$ cat src/rtl/riscv_multicycle_ctrl.sv
// Multicycle RV32I control: Moore main FSM, ALU decoder and immediate-type decoder.
// Outputs decode from the state register in the same cycle; FETCH/MEMREAD/MEMWRITE stall on mem_ready when WAIT_MEM=1.
module riscv_multicycle_ctrl #(
    parameter int ALUCTRL_W      = 4,
    parameter bit SUPPORT_SHIFTS = 1'b1,
    parameter bit WAIT_MEM       = 1'b1
) (
    input  logic                 clk,
    input  logic                 rst_n,
    input  logic [6:0]           op,
    input  logic [2:0]           funct3,
    input  logic                 funct7b5,
    input  logic                 zero,
    input  logic                 mem_ready,
    output logic                 pc_write,
    output logic                 adr_src,
    output logic                 mem_write,
    output logic                 ir_write,
    output logic                 reg_write,
    output logic [1:0]           result_src,
    output logic [1:0]           alu_src_a,
    output logic [1:0]           alu_src_b,
    output logic [1:0]           imm_src,
    output logic [ALUCTRL_W-1:0] alu_control,
    output logic                 illegal,
    output logic [3:0]           state_o
);

    typedef enum logic [3:0] {
        S_FETCH    = 4'd0,
        S_DECODE   = 4'd1,
        S_MEMADR   = 4'd2,
        S_MEMREAD  = 4'd3,
        S_MEMWB    = 4'd4,
        S_MEMWRITE = 4'd5,
        S_EXECR    = 4'd6,
        S_EXECI    = 4'd7,
        S_ALUWB    = 4'd8,
        S_BRANCH   = 4'd9,
        S_JAL      = 4'd10,
        S_TRAP     = 4'd11
    } state_t;

    typedef enum logic [1:0] {
        ALUOP_ADD   = 2'd0,
        ALUOP_SUB   = 2'd1,
        ALUOP_FUNCT = 2'd2
    } aluop_t;

    localparam logic [6:0] OP_LOAD  = 7'b0000011;
    localparam logic [6:0] OP_STORE = 7'b0100011;
    localparam logic [6:0] OP_R     = 7'b0110011;
    localparam logic [6:0] OP_I     = 7'b0010011;
    localparam logic [6:0] OP_BR    = 7'b1100011;
    localparam logic [6:0] OP_JAL   = 7'b1101111;

    state_t state_q, state_d;
    logic   illegal_q, illegal_d;
    logic   mem_go;
    logic   shift_op;
    aluop_t alu_op;
    logic [3:0] alu_code;
    logic   pc_write_raw, ir_write_raw, reg_write_raw, mem_write_raw;

    assign mem_go   = mem_ready | !WAIT_MEM;
    assign shift_op = (funct3[1:0] == 2'b01);

    always_comb begin
        state_d = state_q;
        unique case (state_q)
            S_FETCH:    if (mem_go) state_d = S_DECODE;
            S_DECODE: begin
                case (op)
                    OP_LOAD, OP_STORE: state_d = S_MEMADR;
                    OP_R:   state_d = (!SUPPORT_SHIFTS && shift_op) ? S_TRAP : S_EXECR;
                    OP_I:   state_d = (!SUPPORT_SHIFTS && shift_op) ? S_TRAP : S_EXECI;
                    OP_BR:  state_d = (funct3[2:1] == 2'b00) ? S_BRANCH : S_TRAP;
                    OP_JAL: state_d = S_JAL;
                    default: state_d = S_TRAP;
                endcase
            end
            S_MEMADR:   state_d = (op == OP_LOAD) ? S_MEMREAD : S_MEMWRITE;
            S_MEMREAD:  if (mem_go) state_d = S_MEMWB;
            S_MEMWRITE: if (mem_go) state_d = S_FETCH;
            S_EXECR, S_EXECI: state_d = S_ALUWB;
            S_MEMWB, S_ALUWB, S_BRANCH, S_JAL: state_d = S_FETCH;
            S_TRAP:     state_d = S_TRAP;
            default:    state_d = S_TRAP;
        endcase
        illegal_d = illegal_q | (state_d == S_TRAP);
    end

    always_ff @(posedge clk or negedge rst_n) begin
        if (!rst_n) begin
            state_q   <= S_FETCH;
            illegal_q <= 1'b0;
        end else begin
            state_q   <= state_d;
            illegal_q <= illegal_d;
        end
    end

    always_comb begin
        pc_write_raw  = 1'b0;
        ir_write_raw  = 1'b0;
        reg_write_raw = 1'b0;
        mem_write_raw = 1'b0;
        adr_src       = 1'b0;
        result_src    = 2'b00;
        alu_src_a     = 2'b00;
        alu_src_b     = 2'b00;
        alu_op        = ALUOP_ADD;
        unique case (state_q)
            S_FETCH: begin
                alu_src_b    = 2'b10;
                result_src   = 2'b10;
                pc_write_raw = mem_go;
                ir_write_raw = mem_go;
            end
            S_DECODE: begin
                alu_src_a = 2'b01;
                alu_src_b = 2'b01;
            end
            S_MEMADR: begin
                alu_src_a = 2'b10;
                alu_src_b = 2'b01;
            end
            S_MEMREAD:  adr_src = 1'b1;
            S_MEMWB: begin
                result_src    = 2'b01;
                reg_write_raw = 1'b1;
            end
            S_MEMWRITE: begin
                adr_src       = 1'b1;
                mem_write_raw = 1'b1;
            end
            S_EXECR: begin
                alu_src_a = 2'b10;
                alu_op    = ALUOP_FUNCT;
            end
            S_EXECI: begin
                alu_src_a = 2'b10;
                alu_src_b = 2'b01;
                alu_op    = ALUOP_FUNCT;
            end
            S_ALUWB:    reg_write_raw = 1'b1;
            S_BRANCH: begin
                alu_src_a    = 2'b10;
                alu_op       = ALUOP_SUB;
                pc_write_raw = zero ^ funct3[0];
            end
            S_JAL: begin
                alu_src_a    = 2'b01;
                alu_src_b    = 2'b10;
                pc_write_raw = 1'b1;
            end
            default: ;
        endcase
    end

    // Enables are masked combinationally so nothing is written while reset is held.
    assign pc_write  = pc_write_raw  & rst_n;
    assign ir_write  = ir_write_raw  & rst_n;
    assign reg_write = reg_write_raw & rst_n;
    assign mem_write = mem_write_raw & rst_n;
    assign illegal   = illegal_q;
    assign state_o   = state_q;

    always_comb begin
        alu_code = 4'b0000;
        unique case (alu_op)
            ALUOP_SUB: alu_code = 4'b0001;
            ALUOP_FUNCT: begin
                case (funct3)
                    3'b000: alu_code = (funct7b5 & op[5]) ? 4'b0001 : 4'b0000;
                    3'b001: alu_code = SUPPORT_SHIFTS ? 4'b0111 : 4'b0000;
                    3'b010: alu_code = 4'b0101;
                    3'b011: alu_code = 4'b0110;
                    3'b100: alu_code = 4'b0100;
                    3'b101: alu_code = !SUPPORT_SHIFTS ? 4'b0000 :
                                       (funct7b5 ? 4'b1001 : 4'b1000);
                    3'b110: alu_code = 4'b0011;
                    default: alu_code = 4'b0010;
                endcase
            end
            default: alu_code = 4'b0000;
        endcase
        alu_control      = '0;
        alu_control[3:0] = alu_code;
    end

    always_comb begin
        case (op)
            OP_STORE: imm_src = 2'b01;
            OP_BR:    imm_src = 2'b10;
            OP_JAL:   imm_src = 2'b11;
            default:  imm_src = 2'b00;
        endcase
    end

endmodule

$ cat config.mk
export PLATFORM = asap7
export DESIGN_NAME = riscv_multicycle_ctrl
export DESIGN_NICKNAME = d
export VERILOG_FILES = /design/src/rtl/riscv_multicycle_ctrl.sv
export SDC_FILE = /design/constraint.sdc
export NUM_CORES = 1
export LEC_CHECK = 0
export ABC_AREA = 1
export ABC_CLOCK_PERIOD_IN_PS = 270
export BUFFER_PORTS_ARGS = -buffer_cell BUFx2_ASAP7_75t_R
export CORE_MARGIN = 2.5
export CORE_UTILIZATION = 53
export CORNER = BC
export CTS_CLUSTER_DIAMETER = 25
export DETAILED_ROUTE_END_ITERATION = 12
export PLACE_DENSITY = 0.95
export SLEW_MARGIN = 15
export SYNTH_ARGS = -nofsm -noshare
export SYNTH_HDL_FRONTEND = slang
export SYNTH_SLANG_ARGS = --single-unit
$ cat constraint.sdc
# times in ps, capacitances in fF
create_clock -name clk -period 270 [get_ports clk]
set_input_delay 40.5 -clock clk [delete_from_list [all_inputs] [get_ports clk]]
set_output_delay 40.5 -clock clk [all_outputs]
set_load 1 [all_outputs]
## Word level (Yosys, flattened, before mapping)

Index checks and enable logic that the tools add are counted.

| word-level totals | value |
|---|---|
| flip-flop bits (word level) | 5 |
| bits of input ports | 15 |
| output and inout port bits | 22 |
| logic and storage cells | 67 |

| operators by class | value |
|---|---|
| equal/unequal tests | 25 |
| muxes and demuxes | 21 |
| bitwise logic cells | 7 |
| reductions and logical operators | 12 |

Operators with widths:

| operator | count |
|---|---|
| 4-bit case mux with 7 select lines | 2 |
| 4-bit case mux with 5 select lines | 1 |
| 4-bit by 3-bit equality test with 1-bit output, second input constant | 4 |
| 4-bit equality test, second input constant | 4 |
| 2-bit case mux with 2 select lines | 4 |
| 7-bit by 6-bit equality test with 1-bit output, second input constant | 2 |
| 7-bit equality test, second input constant | 2 |
| 4-bit 2-to-1 mux | 3 |
| 2-bit OR reduction | 6 |
| 3-bit equality test, second input constant | 3 |
| 4-bit by 2-bit equality test with 1-bit output, second input constant | 2 |
| 4-bit case mux with 2 select lines | 1 |
| 4-bit OR reduction | 2 |
| 7-bit by 2-bit equality test with 1-bit output, second input constant | 1 |
| 7-bit by 5-bit equality test with 1-bit output, second input constant | 1 |
| 3-bit by 2-bit equality test with 1-bit output, second input constant | 2 |
| 1-bit 2-to-1 mux | 6 |
| 2-bit case mux with 3 select lines | 1 |
| 1-bit AND | 5 |
| 4-bit by 1-bit equality test with 1-bit output, second input constant | 1 |
| 4-bit logical NOT | 1 |
| 3-bit by 1-bit equality test with 1-bit output, second input constant | 1 |
| 3-bit logical NOT | 1 |
| 3-bit 2-to-1 mux | 1 |
| other kinds (8) | 8 |

## Longest topological paths before layout

Gate-level depths: netlist (run 1).

| logic depth | value |
|---|---|
| depth in word-level cells | 6 |
| mapped depth | 9 |
| depth with buffers taken out | 9 |

## Worst setup path after synthesis (run 1)

OpenSTA, ideal clock, no wires.

| path | value |
|---|---|
| kind | flip-flop to output port |
| start | register state_q[2] (netlist: state_o[2]) |
| end | output alu_control[0] |
| arrival time | 147.5 ps |
| data required time | 229.5 ps |
| slack | 82.0 ps |
| stages on the path, launching flop included | 7 |
| path buffers | 0 |
| path through | DFFASRHQNx1 > INVx1 > NOR2x1 > AND2x2 > AO21x1 > AOI21x1 > AOI21x1 |

| on the way | value |
|---|---|
| word-level cells in the longest chain between the ends | 5 |
| elaborated cells on any way between the ends | 8 |
| classes of those cells | eq/ne: 5; mux: 2; reduce/logical: 1 |

RTL lines:

| element | RTL line | RTL |
|---|---|---|
| start: declaration | 57 | `state_t state_q, state_d;` |
| start signal: assignment | 98 | `state_q <= state_d;` |
| 4-bit by 3-bit equality test with 1-bit output | 113 | `unique case (state_q)` |
| 2-bit OR reduction (no source line) | -- |  |
| 2-bit case mux with 2 select lines * | 113 |  |
| 2-bit equality test or 2-bit by 1-bit equality test with 1-bit output (tied branches) | 171 | `unique case (alu_op)` |
| 4-bit case mux with 2 select lines * | 171 |  |
| end: declaration | 24 | `output logic [ALUCTRL_W-1:0] alu_control,` |

Mark *: on every way between the ends. The rest lies on a longest branch, timed or not.

## Final worst setup path (run 1)

Same ends and word-level chain as after synthesis.

==> flow_summary.json, run 1 <==
{
  "fin_crit_sh_pct": 87.66,
  "dp.final_hpwl_um": 281,
  "synth_commonest_cells": "17 x INVx1, 15 x NOR2x1, 10 x NAND2x1",
  "tns_ps": 0,
  "p_comb_share_pct": 73.0,
  "worstSetupStartpointType": "flip-flop",
  "globalplace.congestion": 0.4927,
  "seqPwrFrac_pct": 17.8,
  "worstMarginPinSlew_ps": 53.91,
  "hold_slack_ps": 11.62,
  "final_max_slew_viol_count": 0,
  "cp-end-kind": "primary output",
  "drv_cap": 0,
  "vdd_drop_max_v": 0.009159,
  "grt_overflow": 0,
  "yosys_warnings": 1,
  "start_util_pct": 58.28,
  "nets": 170,
  "rsz0062_at_grt": "false",
  "yosys.area.top_type": "DFFASRHQNx1",
  "antenna_left": 0,
  "placementRows": 16,
  "required_ps": 230,
  "setup_viol": 0,
  "synth.avg_cell_area_um2": 0.1063,
  "syn_to_final_growth_pct": 34.42,
  "critPathArrivalTime_ps": 196,
  "drive_above_1_share_pct": 45.45,
  "vias_per_cell": 5.597,
  "fp.dieArea_um2": 94.03,
  "num_io_pins": 37,
  "drt_iter0_markers": 16,
  "grt_pass1_vias": 1017,
  "coreArea_um2": 20.06,
  "grt.busiest_layer": "M2",
  "skew_ps": 1.057,
  "grt_max_degree": 10,
  "htreeDepth": 1,
  "grt_pass1_wl_um": 497,
  "cts_made_buffers": 3,
  "ctsHoldBuffers": 0,
  "drc": 0,
  "layout_min_cycle_time_ps": 236.7,
  "synth_seq_area_share_pct": 16.21,
  "finalWorstSetupSlack_ps": 33.33,
  "postCtsSetupRepairBufs": 0,
  "synth_most_common_cell": "INVx1",
  "p_clk_share_pct": 9.1,
  "critPathKind": "reg -> out",
  "die_w_um": 9.697,
  "grt_util_m4_pct": 1.917,
  "synth_area_leaders": "DFFASRHQNx1 16%, NOR2x1 11%, NAND2x1 7.5%",
  "dr_total_vias": 1041,
  "cts_resized": 0,
  "drt_wl_total_um": 307,
  "relSlewSlack_pct": 83.15,
  "m2_usage_pct": 8.032,
  "path_clk_slew_ps": 9,
  "synth_seq_cells": 5,
  "critPathMaxFanout": 4,
  "cts_tree": "built",
  "async_flop_share_pct": 100.0,
  "die_h_um": 9.697,
  "power.leakage_nw": 9.430,
  "grt_usage_pct": 4.049,
  "synth_top_area_share_pct": 16.21,
  "synth_cell_type_count": 25,
  "pwr_density_cell_nw_per_um2": 21510,
  "clock-sinks": 5,
  "status": "completed",
  "clkLatencyLatePin_ps": 26,
  "dp_slack_ps": 62.22,
  "p_sw_share_pct": 50.52,
  "clockBufferDepth": 2,
  "diodes": 0,
  "p_int_uw": 167.2,
  "p_sw_uw": 170.8,
  "synth.cell_area_um2": 11.69,
  "synth_cells": 110,
  "cts_root_buffer": "BUFx2",
  "fmax_mhz": 4225,
  "grtUsagem3_pct": 7.181,
  "hp-class": "in -> async",
  "drt_first_pass_iters": 2,
  "final_hold_viol_count": 0,
  "drt-wirelength-per-cell_um": 1.651,
  "io_buffers": 36,
  "synth_ff_type": "DFFASRHQNx1"
}
==> worst max-delay path, cell delays in order (launching register included) <==
cell	delay [ps]
DFFASRHQNx1	60
INVx1	18
NOR2x1	16
AND2x2	23
AO21x1	18
AOI21x1	11
AOI21x1	9
BUFx2	15
==> through the flow <==
stage / util (%) / area, um2 / power [mW] / std cells
4_1_cts: 78.34 / 15.72 / 0.3423 / 186
5_1_grt: 78.34 / 15.72 / 0.3555 / 186
3_5_place_dp: 76.89 / 15.43 / 0.3107 / 182
3_3_place_gp: 76.89 / 15.43 / 0.3070 / 182
6_report: 78.34 / 15.72 / 0.3380 / 186
2_1_floorplan: - / 11.87 / 0.2429 / 114
==> worst paths after layout <==
path                             from        endpoint  slack (ps)  cells after the start
min in group clk              illegal         illegal          37                      1
max reg2reg                state_o[3]         illegal          92                      7
max                        state_o[2]  alu_control[0]          33                      7
max in group asynchronous       rst_n      state_o[2]         247                      1
min                             rst_n      state_o[1]          12                      1
min reg2reg                   illegal         illegal          37                      1
==> area by class of cell <==
cell class / count / area [um2]
multi-input combinational: 80 / 8.486
fill: 114 / 4.345
timing repair buffer: 36 / 2.624
sequential: 5 / 1.895
inverter: 24 / 1.268
tap: 32 / 0.9331
clock buffer: 4 / 0.2916
tie: 5 / 0.2187
==> kinds of logic after synthesis <==
logic type	Yosys count	share of synthesized area, %
DFF	5	16.21
xor gates and xnor gates	1	1.372
AOI/OAI and AO/OA	24	22.32
buffers and inverters	24	10.85
and+or+nand+nor	55	48.88
other	1	0.3741
==> power groups by stage <==
stage	sequential, mW	combinational, mW	clock [mW]
detailed placement	0.0610	0.250	0
floorplan	0.0600	0.183	0
global placement	0.0603	0.247	0
global route	0.0611	0.262	0.0327
CTS	0.0605	0.251	0.0312
finish	0.0603	0.247	0.0309
==> state kept, by name, summed over array words and instances (netlist names) <==
name,count
state_o,4
illegal,1
==> layer usage <==
metal	routed length, um	vias to the layer above
M2	114	529
M6	0	0
M1	-	431
M3	132	62
M4	32	19
M5	27	0
M7	0	-
==> layout by cell type, fill, tap and decap left out <==
| cell | instances |
|---|---|
| NAND2x1 | 10 |
| XOR2x2 | 1 |
| AND3x1 | 5 |
| OA211x2 | 2 |
| AO32x1 | 2 |
| BUFx2 | 40 |
| OR2x2 | 1 |
| AO221x2 | 1 |
| NOR3x1 | 4 |
| OR4x1 | 1 |
| INVx5 | 1 |
| INVx1 | 17 |
| TIEHIx1 | 5 |
| AOI21x1 | 5 |
| INVx3 | 1 |
| NOR2x2 | 3 |
| NAND3x1 | 1 |
| OAI21x1 | 6 |
| INVx2 | 3 |
| AO21x1 | 8 |
| DFFASRHQNx1 | 5 |
| NOR2x1 | 15 |
| AND2x2 | 9 |
| NAND2x2 | 5 |
| AND2x4 | 1 |
| INVx4 | 2 |
Power figures use the tool's default switching activity.
==> run 2: changes to the inputs <==
--- a/config.mk
+++ b/config.mk
@@ -5,15 +5,15 @@
 export SDC_FILE = /design/constraint.sdc
 export NUM_CORES = 1
 export LEC_CHECK = 0
-export ABC_AREA = 1
-export ABC_CLOCK_PERIOD_IN_PS = 270
+export ABC_AREA = 0
+export ABC_CLOCK_PERIOD_IN_PS = 210
 export BUFFER_PORTS_ARGS = -buffer_cell BUFx2_ASAP7_75t_R
 export CORE_MARGIN = 2.5
-export CORE_UTILIZATION = 53
+export CORE_UTILIZATION = 37
 export CORNER = BC
 export CTS_CLUSTER_DIAMETER = 25
 export DETAILED_ROUTE_END_ITERATION = 12
-export PLACE_DENSITY = 0.95
+export PLACE_DENSITY = 0.79
 export SLEW_MARGIN = 15
 export SYNTH_ARGS = -nofsm -noshare
 export SYNTH_HDL_FRONTEND = slang
==> constraint.sdc (replaced) <==
# times in ps, capacitances in fF
create_clock -name clk -period 210 [get_ports clk]
set_input_delay 31.5 -clock clk [delete_from_list [all_inputs] [get_ports clk]]
set_output_delay 31.5 -clock clk [all_outputs]
set_load 1 [all_outputs]
==> run 2 against run 1 <==
Combinational power up 60%. Largest power group unchanged. Synthesized area fell by 10%. Hold slack worse by 8.7 ps. Synthesized cell count shrank 12%. Clock power up 27%. Sequential share of layout area rose by 0.81 points. Cell area fell by 6.3%.
==> flow_summary.json, run 2 <==
{
  "drv_cap": 0,
  "drt_wl_total_um": 324,
  "largest_register_ff_count": 4,
  "total_power_uw": 506.4,
  "fp.dieArea_um2": 106.7,
  "fmax_mhz": 4900,
  "yosys.area.top_type": "DFFASRHQNx1",
  "synth_seq_cells": 5,
  "cts_tree": "built",
  "dp.final_hpwl_um": 279.1,
  "cp-startpoint": "state_o[1]",
  "synth.avg_cell_area_um2": 0.1084,
  "drt-m2-wl_um": 123,
  "placementRows": 19,
  "cts_root_buffer": "BUFx2",
  "die_h_um": 10.33,
  "yosys_warnings": 1,
  "grt_pass1_vias": 1021,
  "fillers": 166,
  "rsz0062_at_grt": "false",
  "synth_most_common_cell": "AND3x1",
  "drc": 0,
  "start_util_pct": 38.72,
  "synth.cell_area_um2": 10.51,
  "htreeDepth": 1,
  "path_clk_slew_ps": 9,
  "fin_crit_sh_pct": 97.18,
  "layout_min_cycle_time_ps": 204.1,
  "power.leakage_nw": 9.190,
  "tns_ps": 0,
  "final_hold_viol_count": 0,
  "die_w_um": 10.33,
  "num_io_pins": 37,
  "grt_max_degree": 12,
  "cts_made_buffers": 3,
  "layout.area.seq_um2": 1.895,
  "reg2reg_from": "state_o[2]",
  "multi_input_area_um2": 7.582,
  "cts_resized": 0,
  "critPathArrivalTime_ps": 173,
  "dr_total_vias": 1069,
  "setup_viol": 0,
  "synth_commonest_cells": "18 x AND3x1, 11 x AO21x1, 9 x INVx1",
  "postCtsSetupRepairBufs": 0,
  "nets": 157,
  "ff2ff_setup_slack_ps": 31,
  "synth_cell_type_count": 30,
  "final_cell_mix": "40 x BUFx2, 18 x AND3x1, 11 x AO21x1",
  "clockBufferDepth": 2,
  "critPathMaxFanout": 11,
  "drt_first_pass_iters": 2,
  "clock-sinks": 5,
  "m3_length_um": 130,
  "hp-class": "in -> async",
  "final_max_slew_viol_count": 0,
  "antenna_left": 0,
  "synth_cells": 97,
  "coreArea_um2": 27.15,
  "worstReg2RegEnd": "illegal",
  "async_flop_share_pct": 100.0,
  "skew_ps": 1.043,
  "synth_area_leaders": "DFFASRHQNx1 18%, AND3x1 15%, AO21x1 9.2%",
  "final_common_cell": "BUFx2",
  "globalplace.congestion": 0.4889,
  "critPathKind": "reg -> out",
  "pwr_density_cell_nw_per_um2": 34390,
  "grt_usage_pct": 3.566,
  "status": "completed",
  "vias_per_cell": 5.972,
  "drt_iter0_markers": 6,
  "diodes": 0,
  "vdd_drop_max_v": 0.01342,
  "r2r_cells": 5,
  "drive_above_1_share_pct": 53.19,
  "routed.top_layer": "M5",
  "worstSetupStartpointType": "flip-flop",
  "drt-wirelength-per-cell_um": 1.810,
  "cp-end-kind": "primary output",
  "grt_overflow": 0,
  "worstMarginPinSlew_ps": 46.99,
  "clkLatencyLatePin_ps": 26,
  "required_ps": 179,
  "grt_pass1_wl_um": 502,
  "wl_m4_um": 57,
  "relSlewSlack_pct": 85.32,
  "synth_ff_type": "DFFASRHQNx1",
  "ctsHoldBuffers": 0,
  "synth_seq_area_share_pct": 18.03,
  "syn_to_final_growth_pct": 40.09,
  "synth_top_area_share_pct": 18.03,
  "io_buffers": 36
}
[run 2: through the flow]
stage / area [um2] / cells / setup slack, ps / hold WS [ps] / utilization (%)
final: 14.73 / 179 / 5.926 / 2.916 / 54.24
after global routing: 14.73 / 179 / 2.947 / 2.168 / 54.24
after CTS: 14.73 / 179 / 7.683 / 3.185 / 54.24
after detailed placement: 14.43 / 175 / 34.55 / 36.93 / 53.17
after global placement: 14.43 / 175 / 35.60 / 36.97 / 53.17
after floorplan: 10.69 / 101 / 48.92 / 14.60 / -
[run 2: cells by family after synthesis]
kind of cell	share of synthesized area, %
AOI/OAI and AO/OA	25.52
xor gates and xnor gates	6.103
buffers and inverters	9.431
DFF	18.03
other	0.4161
and+or+nand+nor	40.50
[run 2: final cells by class]
class                      instances  area share (%)
sequential                         5           12.87
clock buffer                       4           1.980
timing repair buffer              40           20.20
multi-input combinational         74           51.49
tie                                5           1.485
tap                               38           7.525
inverter                          13           4.455
[run 2: worst max-delay path, cell delays in order, from the launching register on]
cell         delay [ps]
DFFASRHQNx1          38
BUFx3                22
INVx3                15
AND3x1               28
AND4x1               24
BUFx2                14
[run 2: how the worst max path moves through the flow]
stage,end,depth (start not counted)
2_1_floorplan,illegal,5
3_3_place_gp,alu_control[3],4
3_5_place_dp,illegal,5
4_1_cts,alu_control[3],4
5_1_grt,alu_control[3],5
6_report,alu_control[3],5
[run 2: where the power goes]
part / internal, mW / switching [mW]
Clock: 0.0249 / 0.0143
Sequential: 0.0582 / 0.0154
Combinational: 0.212 / 0.182
[run 2: routing by layer]
| metal | vias up | track usage (%) |
|---|---|---|
| M6 | 0 | 0 |
| M5 | 0 | 1.722 |
| M4 | 10 | 3.332 |
| M2 | 553 | 6.921 |
| M1 | 440 | - |
| M7 | - | 0 |
| M3 | 66 | 5.766 |
==> run 3: changes to the inputs <==
--- a/config.mk
+++ b/config.mk
@@ -8,6 +8,7 @@
 export ABC_AREA = 0
 export ABC_CLOCK_PERIOD_IN_PS = 210
 export BUFFER_PORTS_ARGS = -buffer_cell BUFx2_ASAP7_75t_R
+export CORE_ASPECT_RATIO = 1.2
 export CORE_MARGIN = 2.5
 export CORE_UTILIZATION = 37
 export CORNER = BC
==> run 3 against run 2 <==
Clock skew about the same. Non-clock buffer count increased by 1. Utilization rose by 3.1 points.
==> flow_summary.json, run 3 (synthesized netlist as in run 2, its figures left out) <==
{
  "status": "completed",
  "die_h_um": 10.84,
  "r2r_cells": 5,
  "final_common_cell": "BUFx2",
  "p_sw_share_pct": 41.37,
  "nets": 158,
  "drv_cap": 0,
  "cp-startpoint": "state_o[2]",
  "crit_cells": 5,
  "vias_per_cell": 5.940,
  "grt_max_degree": 12,
  "drt-wirelength-per-cell_um": 1.692,
  "path_clk_slew_ps": 9,
  "cpMaxStageDelayCell": "DFFASRHQNx1",
  "final_hold_viol_count": 0,
  "skew_ps": 1.002,
  "critPathKind": "reg -> out",
  "coreArea_um2": 25.95,
  "largest_register_ff_count": 4,
  "grt_usage_pct": 3.323,
  "fin_crit_sh_pct": 98.54,
  "start_util_pct": 40.51,
  "cts_tree": "built",
  "clock-sinks": 5,
  "antenna_left": 0,
  "drt_iter0_markers": 16,
  "worstSetupStartpointType": "flip-flop",
  "fin_area_um2": 14.87,
  "worstReg2RegEnd": "illegal",
  "required_ps": 179,
  "final_max_slew_viol_count": 0,
  "drc": 0,
  "p_sw_uw": 209.7,
  "cp-end-kind": "primary output",
  "layout_min_cycle_time_ps": 206.9,
  "drt_first_pass_iters": 2,
  "pwr_density_cell_nw_per_um2": 34080,
  "io_buffers": 36,
  "seqPwrFrac_pct": 15.6,
  "drive_above_1_share_pct": 53.52,
  "cpPeakStageDelay_ps": 58,
  "postCtsSetupRepairBufs": 0,
  "p_clk_share_pct": 7.7,
  "critPathArrivalTime_ps": 175,
  "ff2ff_setup_slack_ps": 24,
  "final_cell_mix": "40 x BUFx2, 18 x AND3x1, 11 x AO21x1",
  "fmax_mhz": 4832,
  "clkLatencyLatePin_ps": 26,
  "critPathMaxFanout": 6,
  "tns_ps": 0,
  "diodes": 0,
  "setup_viol": 0,
  "postPlaceCellArea_um2": 14.49,
  "globalplace.congestion": 0.4936,
  "grt_pass1_wl_um": 473,
  "syn_to_final_growth_pct": 41.47,
  "reg2reg_from": "state_o[3]",
  "htreeDepth": 1,
  "placementRows": 20,
  "cts_resized": 0,
  "path_buf_inv": 2,
  "die_w_um": 9.865,
  "fp.dieArea_um2": 106.9,
  "ctsHoldBuffers": 0,
  "drt_wl_total_um": 308,
  "rsz0062_at_grt": "false",
  "dr_total_vias": 1081,
  "power.leakage_nw": 9.307,
  "relSlewSlack_pct": 82.17,
  "cts_root_buffer": "BUFx2",
  "cts_made_buffers": 3,
  "worstMarginPinSlew_ps": 57.07,
  "num_io_pins": 37,
  "p_int_uw": 297.2,
  "vdd_drop_max_v": 0.01270,
  "grt_pass1_vias": 1029,
  "hold_slack_ps": 2.725,
  "cp_cell_sequence": "BUFx3 -> XOR2x2 -> NOR2x1 -> OA21x2 -> BUFx2",
  "p_comb_share_pct": 76.7,
  "critical-path-top-delay-family": "flip-flops",
  "hp-class": "in -> async",
  "dp.final_hpwl_um": 272.7,
  "clockBufferDepth": 2,
  "grt_overflow": 0
}
[run 3: changes by cell type in the layout (fill, tap and decap cells not counted)]
cell,previous run,this run
BUFx3,4,5
[run 3: area by class of cell]
class | count | area, um2
sequential | 5 | 1.895
fill | 154 | 11.08
tap | 40 | 1.166
clock buffer | 4 | 0.2916
multi-input combinational | 74 | 7.582
tie | 5 | 0.2187
inverter | 13 | 0.6561
timing repair buffer | 41 | 3.062
[run 3: routing by layer]
| layer | wire length [um] | track usage, % | vias to the layer above |
|---|---|---|---|
| M6 | 0 | 0 | 0 |
| M3 | 125 | 5.606 | 82 |
| M4 | 60 | 3.092 | 11 |
| M2 | 109 | 6.184 | 546 |
| M7 | 0 | 0 | - |
| M1 | - | - | 442 |
| M5 | 13 | 1.691 | 0 |
[run 3: worst max path at each step]
| stage | slack [ps] | end |
|---|---|---|
| finish | 3 | alu_src_b[0] |
| global route | 0.05 | alu_src_b[0] |
| CTS | 1 | alu_src_b[0] |
| detailed placement | 27 | illegal |
| global placement | 29 | illegal |
| floorplan | 49 | illegal |
[run 3: power groups by stage]
stage | Sequential (mW) | Clock (mW) | Combinational, mW
after CTS | 0.0790 | 0.0398 | 0.390
after global placement | 0.0794 | 0 | 0.386
after floorplan | 0.0732 | 0 | 0.294
after detailed placement | 0.0797 | 0 | 0.390
after global routing | 0.0799 | 0.0413 | 0.407
final | 0.0789 | 0.0392 | 0.389
[run 3: per-stage QoR]
step	setup WS (ps)	power [mW]	utilization, %	cells
6_report	3.066	0.5069	57.30	182
5_1_grt	0.04872	0.5279	57.30	182
4_1_cts	1.111	0.5089	56.97	181
3_5_place_dp	27.33	0.4693	55.84	177
3_3_place_gp	29.37	0.4656	55.84	177
2_1_floorplan	48.92	0.3667	-	101
